`config.mk`:
```
export PLATFORM = ihp-sg13g2
export DESIGN_NAME = division_sequencer
export DESIGN_NICKNAME = d
export VERILOG_FILES = /design/src/rtl/division_sequencer.sv
export SDC_FILE = /design/constraint.sdc
export NUM_CORES = 1
export LEC_CHECK = 0
export BUFFER_PORTS_ARGS = -buffer_cell sg13g2_buf_2
export CELL_PAD_IN_SITES_DETAIL_PLACEMENT = 0
export CELL_PAD_IN_SITES_GLOBAL_PLACEMENT = 2
export CORE_MARGIN = 20
export CORE_UTILIZATION = 35
export DETAILED_ROUTE_END_ITERATION = 8
export GPL_ROUTABILITY_DRIVEN = 0
export GPL_TIMING_DRIVEN = 0
export PLACE_DENSITY = 0.71
export SETUP_SLACK_MARGIN = 0.2
export SLEW_MARGIN = 40
export SYNTH_ARGS = -nofsm -noshare
export SYNTH_HDL_FRONTEND = slang
export SYNTH_SLANG_ARGS = --single-unit
```
`constraint.sdc`:
```
create_clock -name clock -period 1.6 [get_ports clock]
set_input_delay 0.16 -clock clock [delete_from_list [all_inputs] [get_ports clock]]
set_output_delay 0.16 -clock clock [all_outputs]
set_load 0.02 [all_outputs]
```
`src/rtl/division_sequencer.sv`:
```
// Operand FIFO, divider issue sequencer and single-entry result register.
// Divide-by-zero is answered locally without starting the divider.
module division_sequencer #(
  parameter int WIDTH       = 32,
  parameter int DIV_LATENCY = 34,
  parameter int FIFO_DEPTH  = 4
) (
  input  logic             clock,
  input  logic             reset,
  input  logic             in_valid,
  output logic             in_ready,
  input  logic [WIDTH-1:0] in_a,
  input  logic [WIDTH-1:0] in_b,
  output logic             div_start,
  output logic [WIDTH-1:0] div_a,
  output logic [WIDTH-1:0] div_b,
  input  logic [WIDTH-1:0] div_q,
  input  logic [WIDTH-1:0] div_r,
  output logic             out_valid,
  input  logic             out_ready,
  output logic [WIDTH-1:0] out_q,
  output logic [WIDTH-1:0] out_r,
  output logic             out_divzero,
  output logic             busy
);

  localparam int AW = (FIFO_DEPTH > 1) ? $clog2(FIFO_DEPTH) : 1;
  localparam int CW = (DIV_LATENCY > 1) ? $clog2(DIV_LATENCY) : 1;
  localparam logic [CW-1:0] CNT_INIT = CW'(DIV_LATENCY - 1);
  localparam logic [AW:0] DEPTH_C = (AW + 1)'(FIFO_DEPTH);

  typedef enum logic [1:0] {
    S_IDLE,
    S_ISSUE,
    S_WAIT
  } state_e;

  // FIFO storage and pointers
  logic [WIDTH-1:0] mem_a_q [FIFO_DEPTH];
  logic [WIDTH-1:0] mem_b_q [FIFO_DEPTH];
  logic [AW-1:0]    wr_q, wr_d;
  logic [AW-1:0]    rd_q, rd_d;
  logic [AW:0]      fcnt_q, fcnt_d;
  logic             full, empty;
  logic             push, pop;
  logic [WIDTH-1:0] head_a, head_b;

  // Sequencer state and registered outputs
  state_e           state_q, state_d;
  logic [CW-1:0]    lcnt_q, lcnt_d;
  logic             start_q, start_d;
  logic [WIDTH-1:0] diva_q, diva_d;
  logic [WIDTH-1:0] divb_q, divb_d;
  logic             ov_q, ov_d;
  logic [WIDTH-1:0] oq_q, oq_d;
  logic [WIDTH-1:0] or_q, or_d;
  logic             dz_q, dz_d;

  assign full   = (fcnt_q == DEPTH_C);
  assign empty  = (fcnt_q == '0);
  assign push   = in_valid && !full;
  assign head_a = mem_a_q[rd_q];
  assign head_b = mem_b_q[rd_q];

  // Operand storage; contents need no reset, only pointers do
  always_ff @(posedge clock) begin
    if (push) begin
      mem_a_q[wr_q] <= in_a;
      mem_b_q[wr_q] <= in_b;
    end
  end

  // Pointer and occupancy update; wrap is free for power-of-two depth
  always_comb begin
    wr_d   = wr_q;
    rd_d   = rd_q;
    fcnt_d = fcnt_q;
    if (push) wr_d = wr_q + AW'(1);
    if (pop)  rd_d = rd_q + AW'(1);
    unique case ({push, pop})
      2'b10:   fcnt_d = fcnt_q + (AW + 1)'(1);
      2'b01:   fcnt_d = fcnt_q - (AW + 1)'(1);
      default: fcnt_d = fcnt_q;
    endcase
  end

  // Issue/wait sequencing and result capture
  always_comb begin
    state_d = state_q;
    lcnt_d  = lcnt_q;
    start_d = 1'b0;
    diva_d  = diva_q;
    divb_d  = divb_q;
    ov_d    = ov_q && !out_ready;
    oq_d    = oq_q;
    or_d    = or_q;
    dz_d    = dz_q;
    pop     = 1'b0;
    unique case (state_q)
      S_IDLE: begin
        if (!empty && !ov_q) begin
          pop    = 1'b1;
          diva_d = head_a;
          divb_d = head_b;
          if (head_b == '0) begin
            oq_d = '1;
            or_d = head_a;
            dz_d = 1'b1;
            ov_d = 1'b1;
          end else begin
            start_d = 1'b1;
            state_d = S_ISSUE;
          end
        end
      end
      S_ISSUE: begin
        lcnt_d  = CNT_INIT;
        state_d = S_WAIT;
      end
      S_WAIT: begin
        if (lcnt_q == '0) begin
          oq_d    = div_q;
          or_d    = div_r;
          dz_d    = 1'b0;
          ov_d    = 1'b1;
          state_d = S_IDLE;
        end else begin
          lcnt_d = lcnt_q - CW'(1);
        end
      end
      default: state_d = S_IDLE;
    endcase
  end

  // State register; reset aborts any divider work in flight
  always_ff @(posedge clock) begin
    if (reset) begin
      wr_q    <= '0;
      rd_q    <= '0;
      fcnt_q  <= '0;
      state_q <= S_IDLE;
      lcnt_q  <= '0;
      start_q <= 1'b0;
      diva_q  <= '0;
      divb_q  <= '0;
      ov_q    <= 1'b0;
      oq_q    <= '0;
      or_q    <= '0;
      dz_q    <= 1'b0;
    end else begin
      wr_q    <= wr_d;
      rd_q    <= rd_d;
      fcnt_q  <= fcnt_d;
      state_q <= state_d;
      lcnt_q  <= lcnt_d;
      start_q <= start_d;
      diva_q  <= diva_d;
      divb_q  <= divb_d;
      ov_q    <= ov_d;
      oq_q    <= oq_d;
      or_q    <= or_d;
      dz_q    <= dz_d;
    end
  end

  assign in_ready    = !full;
  assign div_start   = start_q;
  assign div_a       = diva_q;
  assign div_b       = divb_q;
  assign out_valid   = ov_q;
  assign out_q       = oq_q;
  assign out_r       = or_q;
  assign out_divzero = dz_q;
  assign busy        = !empty || (state_q != S_IDLE) || ov_q;

endmodule

```
==> flow_summary.ini, run 1 <==
[worst_hold_path]
min_path_type = in2reg
holdPathStages = 2

[placement]
dpl.hpwl_um = 72400
port_buffers = 263
place_worst_setup_slack_ps = -1630

[power]
power_leakage_uw = 3.56
peakVddDrop_mv = 19.1
p_per_area_mw_per_mm2 = 802

[critical_path]
r2r_cells = 13
arrival_ps = 2130
endpoint_kind = flop
crit_required_ps = 1770
worstSetupPathType = reg2reg
critPathMaxFanout = 8
cp-start-kind = flop

[sta]
skew_ps = 9.78
slew_violations = 0
period_minus_slack_ps = 1960
rsz0062_at_grt = true
drv_fanout = 0
relSlewSlack_pct = 87.4
fmax_mhz = 511
min_period_over_period_pct = 122
fin_ws_ps = -356
finalSetupViolCount = 67
timing.setup.tns_ps = -22140
worst_hold_slack_ps = 82.1
tightest_slew_ps = 315
hold_viol_final = 0

[job]
max-cap-violations = 0

[floorplan]
dieArea_mm2 = 0.127
start_util_pct = 35.4
coreArea_mm2 = 0.0994
fp-row-count = 83
die_w_um = 357
ios = 265
tap_cells = 0
fp.dieH_um = 357

[grt]
grt_pass1_wl_um = 130000
grt_pass1_vias = 15600
grt_overflow = 0
antenna_found_initial = 0
grt_max_degree = 9
track_usage_pct = 9.28

[routing]
routedWlPerCell_um = 37.0
wl_metal3_um = 49500
metal4_length_um = 1050
first_pass_iters = 4
wirelength_um = 92800
wl_metal2_um = 42200
drt_iter0_drc = 536
vias = 14200
drc_errors = 0
vias_per_cell = 5.66
ant_nets = 0

[synthesis]
ys_seq_elements = 404
synth_cell_type_count = 33
syn-instance-count = 1576
synth_seq_area_share_pct = 56.3
syn_area_mm2 = 0.0352
yosysWarnings = 1
avgSynthCellArea_um2 = 22.3
synth_ff_type = dfrbpq_1

[run_status]
violations = setup timing
status = finished, violations left

[layout]
fillers = 5529
layout_common_cells = tiehi, dfrbpq_1, buf_2, mux2_1, nand2_1
area_growth_pct = 38.9
finalNetCount = 2639
antenna_cells = 0
drive_above_1_share_pct = 26.3
final_core_util_pct = 49.1
final_common_cell = tiehi

[clock_tree]
cts_sinks = 404
htree_levels = 3
clockBufferDepth = 3
numCtsBuffers = 60
cts_root_buffer = buf_16
clk_pin_slew_ps = 30
tritoncts = built
clock_latency_ps = 300
hold_buffers = 0
synthesized netlist by cell type, types with 2 or more instances:
library cell / n / area (um^2)
dfrbpq_1: 404 / 19800
nor4_2: 8 / 174
buf_4: 36 / 523
nor2b_1: 2 / 18.1
o21ai_1: 36 / 327
buf_8: 7 / 165
mux2_1: 290 / 5260
buf_2: 55 / 499
or4_1: 2 / 29.0
nand2_1: 202 / 1470
and2_1: 34 / 308
nor3_1: 71 / 644
inv_1: 39 / 212
nor2_1: 45 / 327
and3_1: 2 / 25.4
nand3_1: 4 / 36.3
a21o_1: 2 / 25.4
nand2b_1: 7 / 63.5
buf_16: 7 / 318
buf_1: 37 / 269
mux4_1: 64 / 2440
or2_1: 2 / 18.1
a221oi_1: 34 / 494
and4_1: 2 / 29.0
a21oi_1: 172 / 1560
nor4_1: 3 / 32.7
xnor2_1: 3 / 43.5
what timing repair did:
| action | in CTS | in global routing |
|---|---|---|
| endpoints found under the setup margin | 390 | 342 |
| gates resized for setup | 230 | 231 |
| pin swaps | 10 | 25 |
| setup buffers | 30 | 53 |
flip-flops by register name (all words and copies together), names as in the netlist, named ones only:
name,flops
div_b,32
out_r,32
wr_q,2
out_q,32
rd_q,2
state_q,2
div_start,1
fcnt_q,3
mem_a_q,128
out_valid,1
mem_b_q,128
div_a,32
out_divzero,1
lcnt_q,6
cell type report:
type	instances	area [um^2]	share of cell area, %
flip-flops and latches	404	19800	40.5
inverters	39	212	0.435
plain buffers	142	2690	5.51
tie cells	404	2930	6.00
repair buffers	466	6410	13.1
clock inverters	1	10.9	0.0223
multi-input cells	990	13800	28.3
clock buffers	65	2950	6.04
layer usage:
metal / part of all wire, % / global-route usage, % / vias to the layer above
Metal2: 46 / 19.2 / 6624
Metal1: - / - / 7467
Metal4: 1.1 / 0.127 / 5
Metal3: 53 / 17.9 / 125
Metal5: 0.011 / 0 / -
power by group:
group,internal [uW],switching [uW]
Sequential,17000,901
Clock,5910,3150
Combinational,6550,5660
Total,29500,9720
final timing paths:
path / start / to / slack, ps
worst min-delay path: in_a[6] / mem_a_q[2][6] / 80
worst max-delay path: flop / out_q[25] / -360
worst min register to register: div_a[11] / div_a[11] / 290
worst max register to register: flop / out_q[25] / -360
worst max-delay path, stage by stage (launching register included):
cell and delay (ps):
dfrbpq_2 200, buf_16 80, buf_16 70, buf_4 130, mux4_1 340, nor4_2 150, and4_2 250, buf_8 100
buf_8 60, nand2_2 90, buf_8 130, buf_16 80, buf_16 80, a21oi_2 60
cell families after synthesis:
logic type,after synthesis,synth area share [%]
buf+inv,181,5.64
other cells,1,0.0206
simple gates,388,9.17
flops,404,56.3
mux,354,21.9
xor+xnor,4,0.165
compound gates,244,6.84
metrics by stage:
stage | total power [uW] | area, um^2 | instances
floorplan | 23600 | 38100 | 1979
global placement | 26600 | 40500 | 2242
detailed placement | 27300 | 41400 | 2362
CTS | 37200 | 46200 | 2458
global route | 40800 | 48800 | 2511
finish | 39200 | 48800 | 2511
No activity file was read; power rests on OpenSTA's default activity.
==> inputs of run 2 (changes only) <==
Settings changed: SKIP_CTS_REPAIR_TIMING set to 1.
==> run 2 against run 1 <==
Against the previous run:
- the flow still finishes with violations (setup timing)
- fmax is 0.58% lower
- count of clock-buffer cells in the layout stayed put
- sequential cell count stayed put
- first-iteration DRC count is 9.1% lower
- die area stayed put
- critical path type unchanged
==> flow_summary.ini, run 2 (synthesis gave the netlist of run 1 again) <==
[run_status]
status = finished, violations left
violations = setup timing

[critical_path]
worstSetupPathType = reg2reg
cp-start-kind = flop
crit_required_ps = 1770
rr_endpoint = out_r[29]
endpoint_kind = flop
r2r_cells = 12
cpMostUsedCell = buf_16
critPathMaxFanout = 8
arrival_ps = 2140
crit_chain = buf_16 -> buf_16 -> buf_4 -> mux4_1 -> nor4_2 -> and4_2 -> buf_8 -> and2_2 -> buf_16 -> buf_16 -> buf_16 -> mux2_1
slowest_stage = mux4_1
r2r_slack_ps = -370
slowest_delay_ps = 350

[routing]
first_pass_iters = 5
wl_metal3_um = 49400
drt_iter0_drc = 487
routedWlPerCell_um = 37.3
vias_per_cell = 5.72
wirelength_um = 92200
drc_errors = 0
wl_metal2_um = 41900
metal4_length_um = 897
vias = 14200
ant_nets = 0

[clock_tree]
tritoncts = built
cts_sinks = 404
clockBufferDepth = 3
htree_levels = 3
cts_root_buffer = buf_16
clock_latency_ps = 300
clk_pin_slew_ps = 30
numCtsBuffers = 60

[floorplan]
dieArea_mm2 = 0.127
coreArea_mm2 = 0.0994
ios = 265
tap_cells = 0
die_w_um = 357
fp-row-count = 83
start_util_pct = 35.4
fp.dieH_um = 357

[layout]
fillers = 5605
finalNetCount = 2601
area_growth_pct = 35.2
layout_common_cells = tiehi, dfrbpq_1, buf_2, mux2_1, nand2_1
finalInstanceArea_mm2 = 0.0475
multi_input_area_mm2 = 0.0138
reg_top3 = mem_a_q x128, mem_b_q x128
final_common_cell = tiehi
seq_area_mm2 = 0.0198
drive_above_1_share_pct = 25.0
antenna_cells = 0

[sta]
period_minus_slack_ps = 1970
tightest_slew_ps = 301
fin_ws_ps = -368
hold_viol_final = 0
finalSetupViolCount = 68
drv_fanout = 0
relSlewSlack_pct = 88.0
timing.setup.tns_ps = -20720
slew_violations = 0
rsz0062_at_grt = true
min_period_over_period_pct = 123
skew_ps = 10.7
fmax_mhz = 508

[placement]
dpl.hpwl_um = 72400
dpl_cell_area_mm2 = 0.0414
port_buffers = 263

[power]
p_per_area_mw_per_mm2 = 808
power_leakage_uw = 3.62
peakVddDrop_mv = 17.6

[worst_hold_path]
min_path_type = in2reg
whs_endpoint = mem_a_q[3][16]
hold_start = in_a[16]
holdPathStages = 2

[job]
max-cap-violations = 0

[grt]
antenna_found_initial = 0
grt_pass1_wl_um = 129000
grt_overflow = 0
grt_pass1_vias = 15300
grt_max_degree = 9
track_usage_pct = 9.18
[run 2: cell types whose count changed in the layout (fill, tap and decap cells not counted), sizes merged]
| cell | before | now |
|---|---|---|
| buf | 673 | 635 |
[run 2: worst max-delay path: cells and delay by family (launching register included)]
kind                   cells  cell delay [ps]
buffers and inverters      7              610
AND/OR/NAND/NOR            3              520
multiplexers               2              510
flip-flops                 1              200
[run 2: worst max path at each step]
stage                     start         to  cells after the start
final                      flop  out_r[29]                     12
after global routing       flop  out_r[29]                     14
after CTS                  flop   out_r[5]                     13
after detailed placement   flop   out_r[8]                     13
after global placement     flop   out_r[5]                     10
after floorplan            flop  out_r[10]                     10
[run 2: per-stage QoR]
step                      total power (uW)  utilization (%)  worst slack, ps  instances  hold WS, ps
final                                38400             47.8             -368       2473         80.2
after global routing                 40000             47.8             -457       2473         26.3
after CTS                            36400             44.6            -1660       2428         18.9
after detailed placement             27300             41.6            -1630       2362          291
after global placement               26600             40.8             -282       2242          287
after floorplan                      23600                -             64.5       1979          289
[run 2: final cells by class]
| type | instances | share of cell area (%) |
|---|---|---|
| inverters | 39 | 0.447 |
| clock inverters | 1 | 0.0229 |
| clock buffers | 65 | 6.20 |
| repair buffers | 428 | 11.4 |
| multi-input cells | 990 | 28.9 |
| tie cells | 404 | 6.17 |
| flip-flops and latches | 404 | 41.6 |
| plain buffers | 142 | 5.18 |
[run 2: where the power goes]
| part | internal (uW) | switching (uW) | total, uW |
|---|---|---|---|
| Combinational | 5940 | 5500 | 11400 |
| Clock | 5910 | 3150 | 9060 |
| Sequential | 17000 | 882 | 17900 |
| Total | 28900 | 9530 | 38400 |
[run 2: routing by layer]
metal / track usage [%] / part of all wire, % / up-vias
Metal1: - / - / 7388
Metal2: 18.8 / 45 / 6622
Metal3: 17.8 / 54 / 147
Metal4: 0.127 / 0.97 / 0
Metal5: 0 / 0 / -
==> inputs of run 3 (changes only) <==
Settings changed: BUFFER_PORTS_ARGS -buffer_cell sg13g2_buf_2 to not set, DONT_BUFFER_PORTS set to 1, PLACE_DENSITY 0.71 to 0.66, RECOVER_POWER set to 50, SLEW_MARGIN 40 to 20.
==> run 3 against run 2 <==
Against the previous run:
- fmax down 0.26%
- count of clock-buffer cells in the layout unchanged
- final cell count down 7.3%
- via count down 5.5%
- die area unchanged
- the flow still finishes with violations (setup timing)
- sequential power up 3%
- core utilization down 1.5 points
- largest cell class unchanged
- combinational power down 7%
- worst hold slack worse by 25 ps
- routed wire length down 0.95%
- highest routed layer is now Metal5
- global-route usage down 0.078 points
==> flow_summary.ini, run 3 (synthesis gave the netlist of run 1 again) <==
[critical_path]
critPathMaxFanout = 8
r2r_cells = 13
cp-start-kind = flop
worstSetupPathType = reg2reg
crit_required_ps = 1770
endpoint_kind = flop
arrival_ps = 2150

[layout]
layout_common_cells = tiehi, dfrbpq_1, mux2_1, nand2_1, buf_1
antenna_cells = 0
reg_top3 = mem_a_q x128, mem_b_q x128
final_common_cell = tiehi
finalInstanceArea_mm2 = 0.0460
finalNetCount = 2421
drive_above_1_share_pct = 15.0
fin_cells = 2293
area_growth_pct = 30.8
final_core_util_pct = 46.3

[floorplan]
tap_cells = 0
ios = 265
start_util_pct = 35.4
coreArea_mm2 = 0.0994
fp.dieH_um = 357
die_w_um = 357
dieArea_mm2 = 0.127
fp-row-count = 83

[sta]
rsz0062_at_grt = true
hold_viol_final = 0
slew_violations = 0
fmax_mhz = 507
fin_ws_ps = -373
tightest_slew_ps = 315
period_minus_slack_ps = 1970
skew_ps = 7.44
min_period_over_period_pct = 123
worst_hold_slack_ps = 55.6
relSlewSlack_pct = 87.4
finalSetupViolCount = 200
drv_fanout = 0

[grt]
grt_pass1_vias = 14200
grt_max_degree = 9
track_usage_pct = 9.11
grt_pass1_wl_um = 125000
grt_overflow = 0
antenna_found_initial = 0

[placement]
dpl_cell_area_mm2 = 0.0390
dpl.hpwl_um = 71700
port_buffers = 0
placed_cells = 2099

[clock_tree]
cts_root_buffer = buf_16
clock_latency_ps = 300
numCtsBuffers = 60
clk_pin_slew_ps = 30
cts_sinks = 404
clockBufferDepth = 3
htree_levels = 3
tritoncts = built

[routing]
first_pass_iters = 4
drt_iter0_drc = 510
drc_errors = 0
vias = 13400
vias_per_cell = 5.84
routedWlPerCell_um = 39.8
wirelength_um = 91300
ant_nets = 0

[power]
internal_power_uw = 28700
power_leakage_uw = 3.69
peakVddDrop_mv = 18.3
p_per_area_mw_per_mm2 = 832
p_clk_share_pct = 23.8
switchingPower_uw = 9570
combPwrFrac_pct = 27.8
seqPwrFrac_pct = 48.5
finalPower_uw = 38300
switching_share_pct = 25.0

[run_status]
status = finished, violations left
violations = setup timing

[job]
max-cap-violations = 0

[worst_hold_path]
min_path_type = in2reg
holdPathStages = 4
run 3: cell types whose count changed in the layout (fill, tap and decap cells not counted), sizes merged:
cell / change
buf: -248
dlygate4sd3: +68
run 3: critical path, stage by stage, from the launching register on:
cell and delay, ps:
dfrbpq_2 200, buf_16 80, buf_16 70, buf_16 70, buf_16 80, mux4_1 280
nor4_2 180, and4_2 260, buf_2 110, and2_2 130, buf_16 90, buf_16 70
buf_16 70, mux2_1 150
run 3: power groups by stage:
stage / registers (uW) / logic (uW) / clock network, uW
6_report: 18500 / 10600 / 9100
5_1_grt: 18800 / 11500 / 9570
4_1_cts: 18600 / 8060 / 9190
3_5_place_dp: 18700 / 8010 / 0
3_3_place_gp: 18600 / 7360 / 0
2_1_floorplan: 18100 / 5510 / 0
run 3: final timing paths:
path,slack [ps],start,endpoint
hold / removal,60,div_q[9],out_q[9]
setup / recovery,-370,flop,out_r[18]
hold reg to reg,310,mem_a_q[1][8],mem_a_q[1][8]
setup reg to reg,-370,flop,out_r[18]
run 3: through the flow:
| step | setup WS (ps) | setup TNS (ps) |
|---|---|---|
| 2_1_floorplan | 64.5 | 0 |
| 3_3_place_gp | -304 | -18270 |
| 3_5_place_dp | -1740 | -217950 |
| 4_1_cts | -1750 | -220480 |
| 5_1_grt | -492 | -72390 |
| 6_report | -373 | -34610 |
run 3: per-layer routing:
layer	vias to the layer above	wire (um)	GRT usage, %
Metal2	6217	42400	18.8
Metal1	7038	-	-
Metal4	6	816	0.170
Metal5	-	88	0
Metal3	121	48000	17.5
run 3: area by class of cell:
cell class / instances / area (um^2)
multi-input cells: 990 / 13800
clock inverters: 1 / 10.9
inverters: 39 / 212
tie cells: 404 / 2930
clock buffers: 65 / 2950
repair buffers: 248 / 3960
fillers: 5676 / 53400
flip-flops and latches: 404 / 19800
plain buffers: 142 / 2310
